**src/rtl/fetch_stage.sv**
```systemverilog
// Instruction-fetch stage: owns the PC, addresses the instruction memory and
// loads the IF/ID register, with stall, redirect/flush and misaligned-target flag.
module fetch_stage #(
  parameter int unsigned     PC_W     = 32,
  parameter int unsigned     IMEM_AW  = 6,
  parameter logic [31:0]     NOP_INST = 32'h0000_0033,
  parameter logic [PC_W-1:0] RESET_PC = '0
) (
  input  logic               clk,
  input  logic               rst,
  input  logic               stall,
  input  logic               redirect,
  input  logic [PC_W-1:0]    redirect_pc,
  output logic [IMEM_AW-1:0] imem_addr,
  input  logic [31:0]        imem_data,
  output logic [31:0]        if_id_inst,
  output logic [PC_W-1:0]    if_id_pc,
  output logic [PC_W-1:0]    if_id_pc_plus4,
  output logic               if_id_valid,
  output logic               misalign_err,
  output logic [31:0]        fetch_count
);

  logic [PC_W-1:0] pc_q, pc_d;
  logic [PC_W-1:0] pc_plus4;
  logic [31:0]     inst_q, inst_d;
  logic [PC_W-1:0] ipc_q, ipc_d;
  logic [PC_W-1:0] ipc4_q, ipc4_d;
  logic            valid_q, valid_d;
  logic            mis_q, mis_d;
  logic [31:0]     cnt_q, cnt_d;

  assign pc_plus4  = pc_q + PC_W'(4);
  assign imem_addr = pc_q[IMEM_AW+1:2];

  always_comb begin
    pc_d    = pc_q;
    inst_d  = inst_q;
    ipc_d   = ipc_q;
    ipc4_d  = ipc4_q;
    valid_d = valid_q;
    mis_d   = mis_q;
    cnt_d   = cnt_q;
    if (redirect) begin
      // Redirect beats stall; the word-aligned target is fetched regardless of low bits.
      pc_d    = {redirect_pc[PC_W-1:2], 2'b00};
      inst_d  = NOP_INST;
      valid_d = 1'b0;
      mis_d   = mis_q | (|redirect_pc[1:0]);
    end else if (!stall) begin
      pc_d    = pc_plus4;
      inst_d  = imem_data;
      ipc_d   = pc_q;
      ipc4_d  = pc_plus4;
      valid_d = 1'b1;
      cnt_d   = cnt_q + 32'd1;
    end
  end

  always_ff @(posedge clk) begin
    if (rst) begin
      pc_q    <= RESET_PC;
      inst_q  <= NOP_INST;
      ipc_q   <= '0;
      ipc4_q  <= '0;
      valid_q <= 1'b0;
      mis_q   <= 1'b0;
      cnt_q   <= '0;
    end else begin
      pc_q    <= pc_d;
      inst_q  <= inst_d;
      ipc_q   <= ipc_d;
      ipc4_q  <= ipc4_d;
      valid_q <= valid_d;
      mis_q   <= mis_d;
      cnt_q   <= cnt_d;
    end
  end

  assign if_id_inst     = inst_q;
  assign if_id_pc       = ipc_q;
  assign if_id_pc_plus4 = ipc4_q;
  assign if_id_valid    = valid_q;
  assign misalign_err   = mis_q;
  assign fetch_count    = cnt_q;

endmodule

```
**config.mk**
```make
export PLATFORM = ihp-sg13g2
export DESIGN_NAME = fetch_stage
export DESIGN_NICKNAME = d
export VERILOG_FILES = /design/src/rtl/fetch_stage.sv
export SDC_FILE = /design/constraint.sdc
export NUM_CORES = 1
export LEC_CHECK = 0
export ABC_AREA = 1
export ABC_CLOCK_PERIOD_IN_PS = 3000
export BUFFER_PORTS_ARGS = -buffer_cell sg13g2_buf_2
export CORE_MARGIN = 22
export CORE_UTILIZATION = 45
export CTS_BUF_LIST = sg13g2_buf_4 sg13g2_buf_8 sg13g2_buf_16
export DETAILED_ROUTE_END_ITERATION = 7
export PLACE_DENSITY = 0.71
export SLEW_MARGIN = 20
export SYNTH_ARGS = -nofsm -noshare
export SYNTH_HDL_FRONTEND = slang
export SYNTH_SLANG_ARGS = --single-unit
export TNS_END_PERCENT = 20
```
**constraint.sdc**
```tcl
create_clock -name clk -period 3 [get_ports clk]
set_input_delay 0.15 -clock clk [delete_from_list [all_inputs] [get_ports clk]]
set_output_delay 0.15 -clock clk [all_outputs]
set_load 0.02 [all_outputs]
```
**ihp-sg13g2_excerpts/config.mk**
```make
# Some lines of ihp-sg13g2/config.mk
# A value set with ?= is a default, which the design's own settings replace.
export DONT_USE_CELLS += \
sg13g2_lgcp_1 \
sg13g2_sighold \
sg13g2_slgcp_1 \
sg13g2_dfrbp_2
export IO_PLACER_V ?= Metal2
export IO_PLACER_H ?= Metal3
export MIN_ROUTING_LAYER    ?= Metal2
export MAX_ROUTING_LAYER    ?= Metal5
```
**ihp-sg13g2_excerpts/tech.lef**
```lef
# Some lines of ihp-sg13g2/lef/sg13g2_tech.lef
LAYER Metal1
  TYPE ROUTING ;
  DIRECTION HORIZONTAL ;
  PITCH 0.42 ;
  WIDTH 0.16 ;
END Metal1
LAYER Metal2
  TYPE ROUTING ;
  DIRECTION VERTICAL ;
  PITCH 0.48 ;
  WIDTH 0.20 ;
END Metal2
LAYER Metal3
  TYPE ROUTING ;
  DIRECTION HORIZONTAL ;
  PITCH 0.42 ;
  WIDTH 0.20 ;
END Metal3
LAYER Metal4
  TYPE ROUTING ;
  DIRECTION VERTICAL ;
  PITCH 0.48 ;
  WIDTH 0.20 ;
END Metal4
LAYER Metal5
  TYPE ROUTING ;
  DIRECTION HORIZONTAL ;
  PITCH 0.42 ;
  WIDTH 0.20 ;
END Metal5
# Some lines of ihp-sg13g2/lef/sg13g2_stdcell.lef
SITE CoreSite
  CLASS CORE ;
  SIZE 0.48 BY 3.78 ;
END CoreSite
```
**ihp-sg13g2_excerpts/setRC.tcl**
```tcl
# Some lines of ihp-sg13g2/setRC.tcl
# Resistance in kohm and capacitance in pF, per um of wire. Final timing uses extracted values instead.
set_layer_rc -layer Metal2 -resistance 2.53519E-03 -capacitance 1.69121E-04
set_layer_rc -layer Metal3 -resistance 1.54329E-03 -capacitance 1.82832E-04
set_layer_rc -layer Metal4 -resistance 6.31424E-04 -capacitance 1.66454E-04
set_layer_rc -layer Metal5 -resistance 6.84051E-04 -capacitance 8.57431E-05
set_wire_rc -signal -resistance 2.07259E-03 -capacitance 1.73072E-04
set_wire_rc -clock -resistance 2.48603E-03 -capacitance 1.44812E-04
```
**ihp-sg13g2_excerpts/cells.lib**
```liberty
/* Excerpt of the cell library that the flow read, with its values unchanged. It holds, for a
   selection of cell families, the type with the most total area after synthesis of the first run.
   It also covers part of the worst setup path after synthesis of the first run. Delay tables are
   given for some arcs of that path. Everything else is left out. */
/* ihp-sg13g2/lib/sg13g2_stdcell_typ_1p20V_25C.lib */
library (sg13g2_stdcell_typ_1p20V_25C) {
  delay_model : table_lookup;
  capacitive_load_unit (1,pf);
  leakage_power_unit : "1pW";
  time_unit : "1ns";
  voltage_unit : "1V";
  nom_temperature : 25;
  nom_voltage : 1.2;
  operating_conditions (sg13g2_stdcell_typ_1p20V_25C) {
    process : 1;
    temperature : 25;
    voltage : 1.2;
  }
  lu_table_template (TIMING_DELAY_7x7ds1) {
    variable_1 : input_net_transition;
    variable_2 : total_output_net_capacitance;
  }
  cell (sg13g2_a21oi_1) {
    area : 9.072;
    cell_leakage_power : 114.477;
    pin (Y) {
      direction : "output";
      function : "!((A1*A2)+B1)";
    }
    pin (A1) {
      direction : "input";
      capacitance : 0.00301392;
    }
    pin (A2) {
      direction : "input";
      capacitance : 0.00304949;
    }
    pin (B1) {
      direction : "input";
      capacitance : 0.00287829;
    }
  }
  cell (sg13g2_dfrbpq_1) {
    area : 48.9888;
    cell_leakage_power : 510.516;
    pin (Q) {
      direction : "output";
      function : "IQ";
    }
    pin (CLK) {
      direction : "input";
      capacitance : 0.00276968;
    }
    pin (D) {
      direction : "input";
      capacitance : 0.00141962;
    }
    pin (RESET_B) {
      direction : "input";
      capacitance : 0.00508666;
    }
    ff (IQ,IQN) {
      clear : "RESET_B'";
      clocked_on : "CLK";
      next_state : "D";
    }
  }
  cell (sg13g2_inv_1) {
    area : 5.4432;
    cell_leakage_power : 63.0032;
    pin (Y) {
      direction : "output";
      function : "!(A)";
    }
    pin (A) {
      direction : "input";
      capacitance : 0.00286745;
    }
  }
  cell (sg13g2_inv_16) {
    area : 34.4736;
    pin (Y) {
      direction : "output";
      function : "!(A)";
      timing () {
        related_pin : "A";
        timing_sense : negative_unate;
        timing_type : combinational;
        cell_fall (TIMING_DELAY_7x7ds1) {
          index_1 ("0.0186, 0.0966, 0.174, 0.3294, 0.6408, 1.263, 2.5074");
          index_2 ("0.001, 0.3744, 0.624, 1.0368, 1.728, 2.88, 4.8");
          values ( \
            "0.0189125, 0.0758374, 0.110636, 0.1681, 0.264475, 0.424567, 0.691704", \
            "0.0346355, 0.121172, 0.159142, 0.217839, 0.314078, 0.474222, 0.741532", \
            "0.0426883, 0.155225, 0.199779, 0.263998, 0.362946, 0.523437, 0.790379", \
            "0.0527701, 0.206265, 0.263714, 0.341552, 0.452734, 0.619839, 0.887651", \
            "0.0663251, 0.281448, 0.35928, 0.461961, 0.600293, 0.794263, 1.08045", \
            "0.0845547, 0.385912, 0.497079, 0.638065, 0.826357, 1.07343, 1.4149", \
            "0.107571, 0.522001, 0.682848, 0.887818, 1.14733, 1.48926, 1.93422" \
          );
        }
      }
    }
    pin (A) {
      direction : "input";
      capacitance : 0.0435406;
    }
  }
  cell (sg13g2_nand2_1) {
    area : 7.2576;
    cell_leakage_power : 81.2456;
    pin (Y) {
      direction : "output";
      function : "!(A*B)";
      timing () {
        related_pin : "A";
        timing_sense : negative_unate;
        timing_type : combinational;
        cell_fall (TIMING_DELAY_7x7ds1) {
          index_1 ("0.0186, 0.0966, 0.174, 0.3294, 0.6408, 1.263, 2.5074");
          index_2 ("0.001, 0.0234, 0.039, 0.0648, 0.108, 0.18, 0.3");
          values ( \
            "0.0301493, 0.124142, 0.187883, 0.29313, 0.469409, 0.762919, 1.25192", \
            "0.0529312, 0.165599, 0.230177, 0.335584, 0.511926, 0.805905, 1.2946", \
            "0.0657727, 0.201198, 0.27019, 0.377409, 0.55381, 0.84744, 1.33675", \
            "0.083334, 0.257155, 0.338092, 0.455491, 0.636576, 0.930417, 1.41947", \
            "0.108238, 0.339725, 0.442995, 0.58445, 0.789091, 1.09727, 1.58804", \
            "0.142924, 0.458353, 0.594399, 0.778627, 1.03151, 1.38982, 1.91688", \
            "0.191579, 0.617376, 0.80621, 1.05328, 1.38733, 1.84044, 2.47157" \
          );
        }
      }
    }
    pin (A) {
      direction : "input";
      capacitance : 0.00288593;
    }
    pin (B) {
      direction : "input";
      capacitance : 0.00297812;
    }
  }
  cell (sg13g2_o21ai_1) {
    area : 9.072;
    cell_leakage_power : 126.64;
    pin (Y) {
      direction : "output";
      function : "!((A1+A2)*B1)";
    }
    pin (A1) {
      direction : "input";
      capacitance : 0.00337155;
    }
    pin (A2) {
      direction : "input";
      capacitance : 0.0033406;
    }
    pin (B1) {
      direction : "input";
      capacitance : 0.00320963;
    }
  }
}
```
# --- Word level (Yosys, flattened, before mapping) ---
# Index checks and enable logic that the tools add are counted.
# Widths: inputs -> output; s select.
totals:
  ff_bits: 162
  in_bits: 68
  output_inout_bits: 136
  wordCells: 19
op_classes:
  add_sub_neg: 2
  n_eq_ne: 1
  muxes: 2
  n_bitwise: 3
  reduce_logical: 3
op_table:
  columns: ["op", "count"]
  rows:
  - ["$mux 32", 2]
  - ["$add 32x1->32 const B", 1]
  - ["$add 32x3->32 const B", 1]
  - ["$reduce_or 2->1", 2]
  - ["$ne 2x1->1 const B", 1]
  - ["$not 1->1", 2]
  - ["$reduce_and 2->1", 1]
  - ["$or 1x1->1", 1]

# --- Longest topological paths before layout ---
# Gate-level depths: netlist of the first run.
depth:
  depth_word: 3
  depth_mapped: 30
  depth_no_buf: 28

# --- Worst setup path after synthesis of the first run ---
# No wires, ideal clock.
synth_path:
  path_kind: "input port to flip-flop"
  startpoint: "in redirect"
  endpoint: "reg cnt_q[31], in the netlist fetch_count[31]"
  setup_time_ns: 0.123
  t_arrival_ns: 2.054
  required_ns: 2.877
  path_slack_ns: 0.822
  path_stages: 30
  path_buffers: 2
  cell_sequence: "buf_8 -> nor2_2 -> buf_8 -> inv_16 -> nor2b_2 -> nand2_1 -> inv_2 -> nand2_1 -> nor2b_2 -> nand2_1 -> inv_2 -> nand3_1 -> nand2b_1 -> nor2_2 -> inv_2 -> nor2_2 -> inv_1 -> nor2_2 -> and2_1 -> nand2_1 -> inv_2 -> nand2_1 -> nor2_2 -> and2_1 -> nand2_1 -> inv_1 -> nand2_1 -> inv_1 -> o21ai_1 -> a21oi_1"
synth_lines:
  columns: ["item", "line_no", "rtl"]
  rows:
  - ["from (decl)", "12", "input logic redirect,"]
  - ["to (signal assigned)", "76", "cnt_q <= cnt_d;"]
  - ["to (decl)", "31", "logic [31:0] cnt_q, cnt_d;"]

# --- Worst setup path in the final report of the first run ---
layout_path:
  startpoint: "reg pc_q[3]"
  endpoint: "reg pc_q[30]"
layout_via:
  elab_chain_cells: 3
layout_lines:
  columns: ["item", "line_no", "rtl"]
  rows:
  - ["from (decl)", "24", "logic [PC_W-1:0] pc_q, pc_d;"]
  - ["from (signal assigned)", "70", "pc_q <= pc_d;"]
  - ["$add 32x3->32", "33", "assign pc_plus4 = pc_q + PC_W'(4);"]
  - ["$mux 32", "50", "end else if (!stall) begin"]
  - ["$mux 32", "44", "if (redirect) begin"]
# No other way between the ends. The select of a mux whose other input is x is not followed.
# A chain may end at the register's enable or synchronous reset.

# --- The excerpt's cells in the synthesized netlist of the first run ---
synth_cell_usage:
  columns: ["cell", "count", "total_area_um2"]
  rows:
  - ["dfrbpq_1", 156, 7642.3]
  - ["a21oi_1", 132, 1197.5]
  - ["nand2_1", 91, 660.4]
  - ["inv_1", 105, 571.5]
  - ["o21ai_1", 59, 535.2]
  - ["inv_16", 1, 34.5]
  - ["other types (25)", 232, 2270.5]
  - ["total", 776, 12912.0]

# --- Slew, load and delay along the worst setup path after synthesis of the first run ---
# No wires, ideal clock.
synth_launch:
  path_kind: "input port to flip-flop"
  input_arrival_ns: 0.1500
synth_arcs:
  columns: ["cell", "arc", "edges", "in_slew_ns", "output_load_pF", "cell_delay_ns", "out_arrival_ns"]
  rows:
  - ["buf_8", "A -> X", "fall -> fall", 0.0000, 0.0390, 0.0675, 0.2175]
  - ["nor2_2", "A -> Y", "fall -> rise", 0.0295, 0.0087, 0.0660, 0.2835]
  - ["buf_8", "A -> X", "rise -> rise", 0.0544, 0.0678, 0.0995, 0.3830]
  - ["inv_16", "A -> Y", "rise -> fall", 0.0479, 0.0407, 0.0321, 0.4151]
  - ["nor2b_2", "A -> Y", "fall -> rise", 0.0203, 0.0089, 0.0547, 0.4698]
  - ["nand2_1", "A -> Y", "rise -> fall", 0.0566, 0.0056, 0.0623, 0.5321]
  - ["inv_2", "A -> Y", "fall -> rise", 0.0540, 0.0089, 0.0386, 0.5707]
  - ["nand2_1", "A -> Y", "rise -> fall", 0.0320, 0.0083, 0.0659, 0.6365]
  - ["nor2b_2", "A -> Y", "fall -> rise", 0.0682, 0.0089, 0.0690, 0.7056]
  - ["nand2_1", "A -> Y", "rise -> fall", 0.0630, 0.0056, 0.0645, 0.7701]
  - ["inv_2", "A -> Y", "fall -> rise", 0.0540, 0.0118, 0.0436, 0.8136]
  - ["nand3_1", "A -> Y", "rise -> fall", 0.0375, 0.0052, 0.0763, 0.8899]
  - ["(+6 left out)", null, null, null, null, null, null]
  - ["and2_1", "A -> X", "rise -> rise", 0.0547, 0.0089, 0.1056, 1.4000]
  - ["nand2_1", "A -> Y", "rise -> fall", 0.0509, 0.0056, 0.0604, 1.4603]
  - ["inv_2", "A -> Y", "fall -> rise", 0.0540, 0.0089, 0.0386, 1.4989]
  - ["nand2_1", "A -> Y", "rise -> fall", 0.0320, 0.0083, 0.0656, 1.5645]
  - ["nor2_2", "B -> Y", "fall -> rise", 0.0679, 0.0086, 0.0699, 1.6344]
  - ["and2_1", "A -> X", "rise -> rise", 0.0612, 0.0089, 0.1083, 1.7427]
  - ["nand2_1", "A -> Y", "rise -> fall", 0.0509, 0.0028, 0.0478, 1.7905]
  - ["inv_1", "A -> Y", "fall -> rise", 0.0397, 0.0089, 0.0507, 1.8412]
  - ["nand2_1", "A -> Y", "rise -> fall", 0.0476, 0.0028, 0.0468, 1.8880]
  - ["inv_1", "A -> Y", "fall -> rise", 0.0397, 0.0096, 0.0529, 1.9408]
  - ["o21ai_1", "A2 -> Y", "rise -> fall", 0.0503, 0.0028, 0.0568, 1.9976]
  - ["a21oi_1", "B1 -> Y", "fall -> rise", 0.0472, 0.0014, 0.0567, 2.0543]
synth_path_end:
  t_arrival_ns: 2.0543
  required_ns: 2.8765
  path_slack_ns: 0.8222

==> Implementation_results.wiki, run 1 <==
{| class="wikitable"
! Metric !! Value
|-
| Outcome || complete, but fails checks
|-
| Violated checks || fanout limit
|-
| Ratio of total power to cell area || 308 nW/um2
|-
| DRC || 0
|-
| Full die area || ~46000 um2
|-
| Power dissipated by switching net loads || 915 uW
|-
| Well Taps || 0
|-
| Cells on worst reg2reg path || 15
|-
| Post-CTS sizing || 0
|-
| Clock network fraction of total power || 41.2%
|-
| Placeable Area || approximately 28000 um2
|-
| Setup repair bufs after CTS || 0
|-
| Startpoint type of the worst setup path || flop
|-
| Number of levels in the clock H-tree || 5
|-
| Number of antenna cells inserted || 0
|-
| Count of mapped cells out of synthesis || around 780
|-
| DRT antenna net count || 0
|-
| Int Pwr || 4620 uW
|-
| Capture instance of the worst register-to-register path || pc_q[30]
|-
| Clock-pin slew of the registers on the worst-case setup and hold paths || 0.03 ns
|-
| Iter 0 DRT Violations || 231
|-
| Post-layout net count || 1303
|-
| DR vias/cell || roughly 5.2
|-
| Port bufs || 199
|-
| Netlist Area Pre-Place || 12900 um2
|-
| Leakage power of the design || 0.751 uW
|-
| Via count of the first global-routing pass || 6605
|-
| Reg2reg setup slack || slightly below 0.3 ns
|-
| Category of the worst setup path capture point || flop
|-
| Number of clock sinks || between 150 and 200
|-
| Worst hold slack || between 0.02 and 0.025 ns
|-
| # setup viols final || 0
|-
| Overflow left after global routing || 0
|-
| Antenna violations before repair || 0
|-
| Finished Cell Area || 18000 um2
|-
| Crit path DAT || 2.94 ns
|-
| Total area of multi-input combinational cells || 4010 um2
|-
| Global-route usage over all layers || a little under 9%
|-
| Slew Limit Fails || 0
|-
| Count of placed standard cells including taps || approximately 1100
|-
| Worst-case vdd ir drop || ~0.005 V
|-
| Share of power burned in combinational logic || 5.8%
|-
| Relative max-transition margin || 87.1%
|-
| RSZ-0062 raised after global routing || no
|-
| CP Data Required Time || 3.24 ns
|-
| Share of total power consumed by net switching || between 15 and 20%
|-
| WHS Endpoint || pc_q[24]
|-
| Worst hold start || redirect_pc[24]
|-
| Count of boundary I/O pins || slightly above 200
|-
| Placement row count || 44
|-
| Post-placement setup slack || 0.356 ns
|-
| Maximum count of clock buffers along a single path || 3
|-
| Worst hold path stage count || 3
|-
| Combined flip-flop and latch cell area || 7640 um2
|-
| Final clock skew || approximately 0.005 ns
|-
| Filler instances || 1424
|-
| Number of buffers created by CTS || 49
|-
| Pins over their fanout limit || 1
|-
| Mean instance size in the synthesized netlist || 16.6 um2
|-
| Fin. Hold Viols || 0
|-
| Clock Latency Late Sink || approximately 0.37 ns
|-
| FF+latch count, synth || 156
|-
| Chip height || 213 um
|-
| Placement-stage cell area || about 16000 um2
|-
| Post-synthesis sequential area ratio || between 50% and 60%
|-
| Summed negative setup slack over all endpoints || 0 ns
|-
| Pin count of the biggest net entering global routing || 17
|-
| Via Count || 6409
|-
| Post-layout worst setup margin || 0.297 ns
|-
| Worst slew pin tran || 0.324 ns
|-
| Post-layout instance count excluding filler cells || 1237
|-
| Number of warnings issued by yosys || 1
|-
| Time the final worst path needs with I/O delays and setup || 2.70 ns
|-
| Area growth from synthesis to final layout || 39.1%
|-
| Starting utilization of the core area || 46.0%
|-
| TritonCTS clock tree || built
|-
| Sequential cell fraction of total power || 53.0%
|-
| Fin crit share || 90.1%
|-
| Start-to-end type of the worst setup path || reg2reg
|-
| Gpl congestion || 0.575
|-
| Wire length of the first global-routing pass || 45.4 mm
|-
| Total Wirelength || approximately 29 mm
|-
| Share of post-route cells with drive strength above 1 || between 20% and 30%
|-
| Cell variety after synth || 31
|-
| Mean routed wirelength per cell || 23.8 um
|-
| Worst Hold Class || in2reg
|-
| First drt pass iteration count || 4
|-
| Die boundary width || 213 um
|-
| Start of the worst register-to-register path || pc_q[3]
|-
| Root Buffer Master || sg13g2_buf_8
|-
| Worst-path fanout max || 5
|-
| Max Freq || ~370 MHz
|-
| Half-perimeter wire length after detailed placement || between 20 and 25 mm
|-
| # Max-Cap Violations || 0
|}
-- flip-flops by register name, indices dropped and copies added, names as in the netlist --
| register | count |
|---|---|
| if_id_valid | 1 |
| if_id_pc_plus4 | 30 |
| if_id_inst | 32 |
| misalign_err | 1 |
| if_id_pc | 30 |
| pc_q | 30 |
| fetch_count | 32 |
-- metrics by stage --
stage | utilization [%] | total power, uW
after floorplan | - | 3130
after global placement | 55.9 | 3230
after detailed placement | 55.9 | 3240
after CTS | 63.8 | 5560
after global routing | 63.9 | 5700
final | 63.9 | 5530
-- kinds of logic after synthesis --
kind of cell	count (synthesis)	share of synthesized area, %
flops	156	59.2
compound gates	223	16.2
other cells	2	0.112
buf+inv	166	9.65
simple gates	229	14.9
-- power by group through the flow --
stage / logic, uW / clock network (uW) / registers, uW
floorplan: 146 / 0 / 2980
global placement: 279 / 0 / 2950
detailed placement: 281 / 0 / 2960
CTS: 317 / 2310 / 2930
global route: 357 / 2410 / 2940
finish: 321 / 2280 / 2930
-- cell usage in the layout, fill, tap and decap left out, types with 4 or more instances in the layout --
cell	instances
sg13g2_tiehi	156
sg13g2_nand4_1	8
sg13g2_tielo	4
sg13g2_dlygate4sd3_1	44
sg13g2_inv_1	109
sg13g2_nand3_1	24
sg13g2_buf_16	16
sg13g2_inv_2	6
sg13g2_dfrbpq_1	156
sg13g2_a22oi_1	29
sg13g2_a21oi_1	132
sg13g2_nor3_2	5
sg13g2_buf_1	60
sg13g2_nor3_1	32
sg13g2_buf_2	199
sg13g2_nor2_1	49
sg13g2_nor2_2	7
sg13g2_buf_8	33
sg13g2_nand2_1	91
sg13g2_o21ai_1	59
-- repair_timing --
action                                  in CTS  in global routing
hold buffers                                42                  2
endpoints found under the setup margin       0                  0
hold endpoints to repair                    45                  2
-- critical path: stages, from the launching register on --
cell             delay [ns]
sg13g2_dfrbpq_1        0.23
sg13g2_nand2_2         0.10
sg13g2_nor3_2          0.11
sg13g2_nand4_1         0.23
sg13g2_nor3_2          0.13
sg13g2_nand4_1         0.29
sg13g2_nor3_2          0.17
sg13g2_nand4_1         0.27
sg13g2_nor3_2          0.13
sg13g2_nand4_1         0.25
sg13g2_nor3_2          0.18
sg13g2_nand3_1         0.16
sg13g2_nand2b_2        0.16
sg13g2_nand2_2         0.04
sg13g2_nand2b_2        0.06
sg13g2_a21oi_2         0.06
-- synthesized netlist by cell type, drive strengths merged --
master / n / area, um2
nand3: 24 / 218
inv: 113 / 668
and3: 1 / 12.7
nand2: 93 / 682
buf: 51 / 550
a21oi: 134 / 1230
and2: 2 / 18.1
o21ai: 59 / 535
tiehi: 1 / 7.26
dfrbpq: 156 / 7640
nor3: 37 / 372
nand3b: 1 / 12.7
a221oi: 1 / 14.5
nand2b: 3 / 38.1
nor2b: 3 / 34.5
nand4: 8 / 87.1
a22oi: 29 / 315
tielo: 1 / 7.26
dlygate4sd2: 2 / 29.0
nor2: 56 / 432
nor4: 1 / 10.9
-- area by class of cell --
cell class	count	share of cell area [%]
timing repair buffer	303	16.5
clock buffer	49	8.37
clock inverter	4	0.121
inverter	113	3.72
sequential	156	42.5
multi-input combinational	452	22.3
tie	160	6.46
-- worst max path at each step --
| stage | start | depth (start not counted) | end |
|---|---|---|---|
| floorplan | redirect | 30 | fetch_count[31] |
| global placement | pc_q[3] | 15 | if_id_pc_plus4[30] |
| detailed placement | pc_q[3] | 15 | pc_q[30] |
| CTS | pc_q[3] | 15 | pc_q[30] |
| global route | pc_q[3] | 15 | pc_q[30] |
| finish | pc_q[3] | 15 | pc_q[30] |
-- layer usage --
layer	vias up	GRT usage, %	wire length (um)
Metal5	-	0	0
Metal4	0	0.216	834
Metal1	3443	-	-
Metal3	112	13.3	12500
Metal2	2854	22.8	16100
No activity file was read; power rests on OpenSTA's default activity.
==> run 2: changes to the inputs <==
--- a/config.mk
+++ b/config.mk
@@ -12,6 +12,7 @@
 export CORE_UTILIZATION = 45
 export CTS_BUF_LIST = sg13g2_buf_4 sg13g2_buf_8 sg13g2_buf_16
 export DETAILED_ROUTE_END_ITERATION = 7
+export HOLD_SLACK_MARGIN = 0.03
 export PLACE_DENSITY = 0.71
 export SLEW_MARGIN = 20
 export SYNTH_ARGS = -nofsm -noshare
==> constraint.sdc (replaced) <==
create_clock -name clk -period 3 [get_ports clk]
set_input_delay 0.6 -clock clk [delete_from_list [all_inputs] [get_ports clk]]
set_output_delay 0.6 -clock clk [all_outputs]
set_load 0.02 [all_outputs]
==> Implementation_results.wiki, run 2 (synthesis results as in run 1) <==
{| class="wikitable"
! Metric !! Value
|-
| Category of the worst setup path capture point || flop (unchanged)
|-
| Power dissipated by switching net loads || 906 uW (was 915 uW)
|-
| # setup viols final || 0 (unchanged)
|-
| Clock network fraction of total power || 41.4% (was 41.2%)
|-
| Placeable Area || 28100 um2 (unchanged)
|-
| Worst-path fanout max || 5 (unchanged)
|-
| TritonCTS clock tree || built (unchanged)
|-
| Post-layout net count || 1258 (was 1303)
|-
| Count of placed standard cells including taps || 1138 (was 1140)
|-
| Share of power burned in combinational logic || 5.1% (was 5.8%)
|-
| Worst Hold Class || reg2reg (was in2reg)
|-
| Via count of the first global-routing pass || 6424 (was 6605)
|-
| Iter 0 DRT Violations || 287 (was 231)
|-
| Fin. Hold Viols || 0 (unchanged)
|-
| Int Pwr || 4580 uW (was 4620 uW)
|-
| Post-layout utilization of the core || 61.4% (was 63.9%)
|-
| Outcome || complete, but fails checks (unchanged)
|-
| DR vias/cell || 5.19 (was 5.18)
|-
| Gpl congestion || 0.576 (was 0.575)
|-
| Overflow left after global routing || 0 (unchanged)
|-
| Fin crit share || 86.5% (was 90.1%)
|-
| Number of buffers created by CTS || 49 (unchanged)
|-
| CP Data Required Time || 3.24 ns (about the same)
|-
| Count of boundary I/O pins || 204 (unchanged)
|-
| Placement row count || 44 (unchanged)
|-
| Cells on worst reg2reg path || 16 (was 15)
|-
| # Max-Cap Violations || 0 (unchanged)
|-
| Relative max-transition margin || 89.5% (was 87.1%)
|-
| Share of post-route cells with drive strength above 1 || 23.2% (was 22.3%)
|-
| Share of total power consumed by net switching || 16.5% (about the same)
|-
| Crit path DAT || 2.83 ns (was 2.94 ns)
|-
| Well Taps || 0 (unchanged)
|-
| Number of levels in the clock H-tree || 5 (unchanged)
|-
| Root Buffer Master || sg13g2_buf_8 (unchanged)
|-
| Clock-pin slew of the registers on the worst-case setup and hold paths || 0.03 ns (about the same)
|-
| Final clock skew || 0.00388 ns (was 0.00490 ns)
|-
| RSZ-0062 raised after global routing || no (unchanged)
|-
| Antenna violations before repair || 0 (unchanged)
|-
| Startpoint type of the worst setup path || flop (unchanged)
|-
| Worst hold path stage count || 1 (was 3)
|-
| DRC || 0 (unchanged)
|-
| Sequential cell fraction of total power || 53.4% (was 53.0%)
|-
| Number of antenna cells inserted || 0 (unchanged)
|-
| Number of clock sinks || 156 (unchanged)
|-
| Post-CTS sizing || 0 (unchanged)
|-
| DRT antenna net count || 0 (unchanged)
|-
| Maximum count of clock buffers along a single path || 3 (unchanged)
|-
| Full die area || 45500 um2 (unchanged)
|-
| Via Count || 6185 (was 6409)
|-
| Leading cell types in the layout, fill and taps excluded || sg13g2_buf_2 (199), sg13g2_dfrbpq_1 (156), sg13g2_tiehi (156) (unchanged)
|-
| Clock Latency Late Sink || 0.37 ns (about the same)
|-
| Die boundary width || 213 um (unchanged)
|-
| First drt pass iteration count || 4 (unchanged)
|-
| Port bufs || 199 (unchanged)
|-
| Max Freq || 385 MHz (was 370 MHz)
|-
| Post-CTS Hold Buffers || 0 (was 42)
|-
| Starting utilization of the core area || 46.0% (unchanged)
|-
| Summed negative setup slack over all endpoints || 0 ns (unchanged)
|-
| Start-to-end type of the worst setup path || reg2reg (unchanged)
|-
| Pin count of the biggest net entering global routing || 17 (unchanged)
|-
| Leakage power of the design || 0.773 uW (was 0.751 uW)
|-
| Total Wirelength || 28.5 mm (was 29.4 mm)
|-
| Worst hold slack || 0.290 ns (was 0.0230 ns)
|-
| Time the final worst path needs with I/O delays and setup || 2.60 ns (was 2.70 ns)
|-
| Wire length of the first global-routing pass || 43.4 mm (was 45.4 mm)
|-
| Chip height || 213 um (unchanged)
|-
| Half-perimeter wire length after detailed placement || 22.8 mm (about the same)
|-
| Worst slew pin tran || 0.263 ns (was 0.324 ns)
|-
| Global-route usage over all layers || 8.35% (was 8.79%)
|-
| Mean routed wirelength per cell || 23.9 um (was 23.8 um)
|-
| Most common library cell in the layout ignoring fill and taps || sg13g2_buf_2 (unchanged)
|-
| Slew Limit Fails || 0 (unchanged)
|-
| Violated checks || fanout limit (unchanged)
|-
| Pins over their fanout limit || 1 (unchanged)
|-
| Setup repair bufs after CTS || 0 (unchanged)
|-
| Worst-case vdd ir drop || 0.0185 V (was 0.00493 V)
|-
| Post-layout instance count excluding filler cells || 1192 (was 1237)
|-
| Area growth from synthesis to final layout || 33.6% (was 39.1%)
|-
| Ratio of total power to cell area || 318 nW/um2 (was 308 nW/um2)
|}
==> run 2: changes by cell type in the layout (fill, tap and decap cells not counted), sizes merged <==
cell         before  now
buf             308  307
dlygate4sd3      44    0
==> run 2: stage by stage <==
stage / total power [uW] / instance area (um2) / setup slack (ns)
4_1_cts: 5520 / 17200 / 0.298
3_5_place_dp: 3240 / 15700 / 0.160
5_1_grt: 5650 / 17200 / 0.123
6_report: 5490 / 17200 / 0.404
2_1_floorplan: 3130 / 14100 / 0.372
3_3_place_gp: 3230 / 15700 / 0.215
==> run 2: path summary, 6_finish.rpt <==
| kind | from | endpoint | slack [ns] |
|---|---|---|---|
| max | pc_q[3] | pc_q[30] | 0.40 |
| min | fetch_count[31] | fetch_count[31] | 0.29 |
| max reg2reg | pc_q[3] | pc_q[30] | 0.40 |
| min reg2reg | fetch_count[31] | fetch_count[31] | 0.29 |
==> run 2: layout make-up <==
class | count | area (um2)
repair buffers | 258 | 2240
tie cells | 160 | 1160
multi-input cells | 452 | 4010
clock inverters | 4 | 21.8
fillers | 1504 | 10900
inverters | 113 | 668
clock buffers | 49 | 1500
flip-flops and latches | 156 | 7640
==> run 2: power groups by stage <==
stage	registers [uW]	logic, uW	clock network [uW]
2_1_floorplan	2980	146	0
3_3_place_gp	2950	278	0
3_5_place_dp	2960	279	0
4_1_cts	2930	281	2300
5_1_grt	2940	316	2400
6_report	2930	282	2270
==> run 2: per-layer routing <==
layer | part of all wire (%) | routed length, um | global-route usage [%] | vias up
Metal5 | 0 | 0 | 0 | -
Metal4 | 2.1 | 598 | 0.0787 | 0
Metal3 | 44 | 12400 | 13.0 | 86
Metal2 | 54 | 15400 | 21.2 | 2748
Metal1 | - | - | - | 3351
==> run 2: worst max-delay path, cell delays in order, from the launching register on <==
cell	delay (ns)
sg13g2_dfrbpq_1	0.22
sg13g2_nand2_2	0.10
sg13g2_nor3_2	0.11
sg13g2_nand4_1	0.24
sg13g2_nor3_2	0.14
sg13g2_nand4_1	0.14
sg13g2_buf_4	0.12
sg13g2_nor3_2	0.09
sg13g2_nand4_1	0.25
sg13g2_nor3_2	0.13
sg13g2_nand4_1	0.26
sg13g2_nor3_2	0.18
sg13g2_nand3_1	0.17
sg13g2_nand2b_2	0.16
sg13g2_nand2_2	0.04
sg13g2_nand2b_2	0.06
sg13g2_a21oi_2	0.06
==> run 3: changes to the inputs <==
--- a/config.mk
+++ b/config.mk
@@ -8,6 +8,7 @@
 export ABC_AREA = 1
 export ABC_CLOCK_PERIOD_IN_PS = 3000
 export BUFFER_PORTS_ARGS = -buffer_cell sg13g2_buf_2
+export CORE_ASPECT_RATIO = 1.5
 export CORE_MARGIN = 22
 export CORE_UTILIZATION = 45
 export CTS_BUF_LIST = sg13g2_buf_4 sg13g2_buf_8 sg13g2_buf_16
==> Implementation_results.wiki, run 3 (synthesis results as in run 1) <==
{| class="wikitable"
! Metric !! Value
|-
| Maximum count of clock buffers along a single path || 3 (unchanged)
|-
| Number of antenna cells inserted || 0 (unchanged)
|-
| Category of the worst setup path capture point || flop (unchanged)
|-
| Total area of multi-input combinational cells || 4010 um2 (unchanged)
|-
| Full die area || 45800 um2 (was 45500 um2)
|-
| TritonCTS clock tree || built (unchanged)
|-
| Number of clock sinks || 156 (unchanged)
|-
| Port bufs || 199 (unchanged)
|-
| Startpoint type of the worst setup path || flop (unchanged)
|-
| Finished Cell Area || 17300 um2 (was 17200 um2)
|-
| Area growth from synthesis to final layout || 33.8% (was 33.6%)
|-
| Summed negative setup slack over all endpoints || 0 ns (unchanged)
|-
| Via count of the first global-routing pass || 6514 (was 6424)
|-
| Antenna violations before repair || 0 (unchanged)
|-
| Crit path DAT || 2.92 ns (was 2.83 ns)
|-
| Placement row count || 54 (was 44)
|-
| Relative max-transition margin || 89.1% (was 89.5%)
|-
| DR vias/cell || 5.14 (was 5.19)
|-
| Die boundary width || 182 um (was 213 um)
|-
| Iter 0 DRT Violations || 329 (was 287)
|-
| Worst-path fanout max || 5 (unchanged)
|-
| Global-route usage over all layers || 8.59% (was 8.35%)
|-
| Total Wirelength || 28.7 mm (was 28.5 mm)
|-
| Clock Latency Late Sink || 0.37 ns (about the same)
|-
| Via Count || 6146 (was 6185)
|-
| Half-perimeter wire length after detailed placement || 22.9 mm (was 22.8 mm)
|-
| # Max-Cap Violations || 0 (unchanged)
|-
| Root Buffer Master || sg13g2_buf_8 (unchanged)
|-
| Chip height || 251 um (was 213 um)
|-
| Share of post-route cells with drive strength above 1 || 23.2% (about the same)
|-
| Fin. Hold Viols || 0 (unchanged)
|-
| Leakage power of the design || 0.773 uW (about the same)
|-
| DRT antenna net count || 0 (unchanged)
|-
| Worst Hold Class || reg2reg (unchanged)
|-
| Time the final worst path needs with I/O delays and setup || 2.68 ns (was 2.60 ns)
|-
| Filler instances || 1522 (was 1504)
|-
| RSZ-0062 raised after global routing || no (unchanged)
|-
| Max Freq || 373 MHz (was 385 MHz)
|-
| Placeable Area || 28100 um2 (about the same)
|-
| Chain of cells forming the critical path || nand2_2 -> nor3_2 -> nand4_1 -> nor3_2 -> nand4_1 -> nor3_2 -> nand4_1 -> nor3_2 -> nand4_1 -> buf_2 -> nor3_2 -> nand3_1 -> a21oi_1 -> nand2_1 -> a21oi_1 (was nand2_2 -> nor3_2 -> nand4_1 -> nor3_2 -> nand4_1 -> buf_4 -> nor3_2 -> nand4_1 -> nor3_2 -> nand4_1 -> nor3_2 -> nand3_1 -> nand2b_2 -> nand2_2 -> nand2b_2 -> a21oi_2)
|-
| Well Taps || 0 (unchanged)
|-
| Count of boundary I/O pins || 204 (unchanged)
|-
| Number of buffers created by CTS || 49 (unchanged)
|-
| Post-layout net count || 1262 (was 1258)
|-
| CP Data Required Time || 3.24 ns (about the same)
|-
| Worst hold slack || 0.290 ns (about the same)
|-
| Overflow left after global routing || 0 (unchanged)
|-
| Violated checks || fanout limit (unchanged)
|-
| Ratio of total power to cell area || 318 nW/um2 (about the same)
|-
| Largest incremental delay on the critical path || 0.27 ns (was 0.26 ns)
|-
| Combined flip-flop and latch cell area || 7640 um2 (unchanged)
|-
| Outcome || complete, but fails checks (unchanged)
|-
| Most common library cell in the layout ignoring fill and taps || sg13g2_buf_2 (unchanged)
|-
| Leading cell types in the layout, fill and taps excluded || sg13g2_buf_2 (200), sg13g2_dfrbpq_1 (156), sg13g2_tiehi (156) (was sg13g2_buf_2 (199), sg13g2_dfrbpq_1 (156), sg13g2_tiehi (156))
|-
| Wire length of the first global-routing pass || 44.4 mm (was 43.4 mm)
|-
| # setup viols final || 0 (unchanged)
|-
| DRC || 0 (unchanged)
|-
| Gpl congestion || 0.581 (was 0.576)
|-
| Slew Limit Fails || 0 (unchanged)
|-
| Final clock skew || 0.00566 ns (was 0.00388 ns)
|-
| Number of levels in the clock H-tree || 5 (unchanged)
|-
| Worst slew pin tran || 0.273 ns (was 0.263 ns)
|-
| Pins over their fanout limit || 1 (unchanged)
|-
| Mean routed wirelength per cell || 24.0 um (was 23.9 um)
|-
| Fin crit share || 89.4% (was 86.5%)
|-
| Placement-stage cell area || 15700 um2 (about the same)
|-
| Clock-pin slew of the registers on the worst-case setup and hold paths || 0.03 ns (about the same)
|-
| Total Power Consumption || 5500 uW (was 5490 uW)
|-
| Worst-path cell with the longest stage delay || sg13g2_nand4_1 (unchanged)
|-
| Starting utilization of the core area || 45.9% (was 46.0%)
|-
| Start-to-end type of the worst setup path || reg2reg (unchanged)
|-
| Most used cell along the critical path || sg13g2_nor3_2 (unchanged)
|-
| Worst-case vdd ir drop || 0.00318 V (was 0.0185 V)
|-
| First drt pass iteration count || 4 (unchanged)
|-
| Pin count of the biggest net entering global routing || 17 (unchanged)
|-
| Post-CTS Hold Buffers || 0 (unchanged)
|}
[run 3: changes by cell type in the layout (fill, tap and decap cells not counted)]
cell,change
sg13g2_buf_1,+4
sg13g2_buf_2,+1
sg13g2_buf_4,-1
[run 3: path summary, 6_finish.rpt]
check	slack, ns	start	depth (start not counted)	end
worst max-delay path	0.32	pc_q[3]	15	pc_q[29]
worst min-delay path	0.29	if_id_inst[28]	2	if_id_inst[28]
worst max register to register	0.32	pc_q[3]	15	pc_q[29]
worst min register to register	0.29	if_id_inst[28]	2	if_id_inst[28]
[run 3: worst max-delay path: cells and delay by family (launching register included)]
| family | cells | cell delay, ns |
|---|---|---|
| simple gates | 12 | 1.99 |
| compound gates | 2 | 0.22 |
| flops | 1 | 0.22 |
| buf+inv | 1 | 0.12 |
[run 3: power breakdown]
group / total (uW) / internal (uW) / switching (uW)
Combinational: 283 / 97.9 / 185
Sequential: 2930 / 2900 / 30.9
Clock: 2280 / 1580 / 699
[run 3: final cells by class]
| type | instances | share of cell area (%) |
|---|---|---|
| Sequential cell | 156 | 44.2 |
| Timing Repair Buffer | 262 | 13.1 |
| Clock buffer | 49 | 8.71 |
| Inverter | 113 | 3.87 |
| Tie cell | 160 | 6.72 |
| Clock inverter | 4 | 0.126 |
| Multi-Input combinational cell | 452 | 23.2 |
[run 3: routing by layer]
metal | track usage (%) | up-vias | wire (um)
Metal1 | - | 3369 | -
Metal2 | 21.6 | 2676 | 15100
Metal3 | 13.6 | 101 | 12900
Metal4 | 0.150 | 0 | 632
Metal5 | 0 | - | 0
[run 3: what timing repair did]
action                     in CTS  in global routing
gates resized for setup         0                  0
setup buffers                   0                  3
setup endpoints to repair       0                  6
[run 3: stage by stage]
stage               cells  util, %  setup slack (ns)
floorplan             934        -             0.372
global placement     1140     55.9             0.136
detailed placement   1140     55.9            0.0318
CTS                  1193     61.3             0.249
global route         1196     61.4           0.00878
finish               1196     61.4             0.319
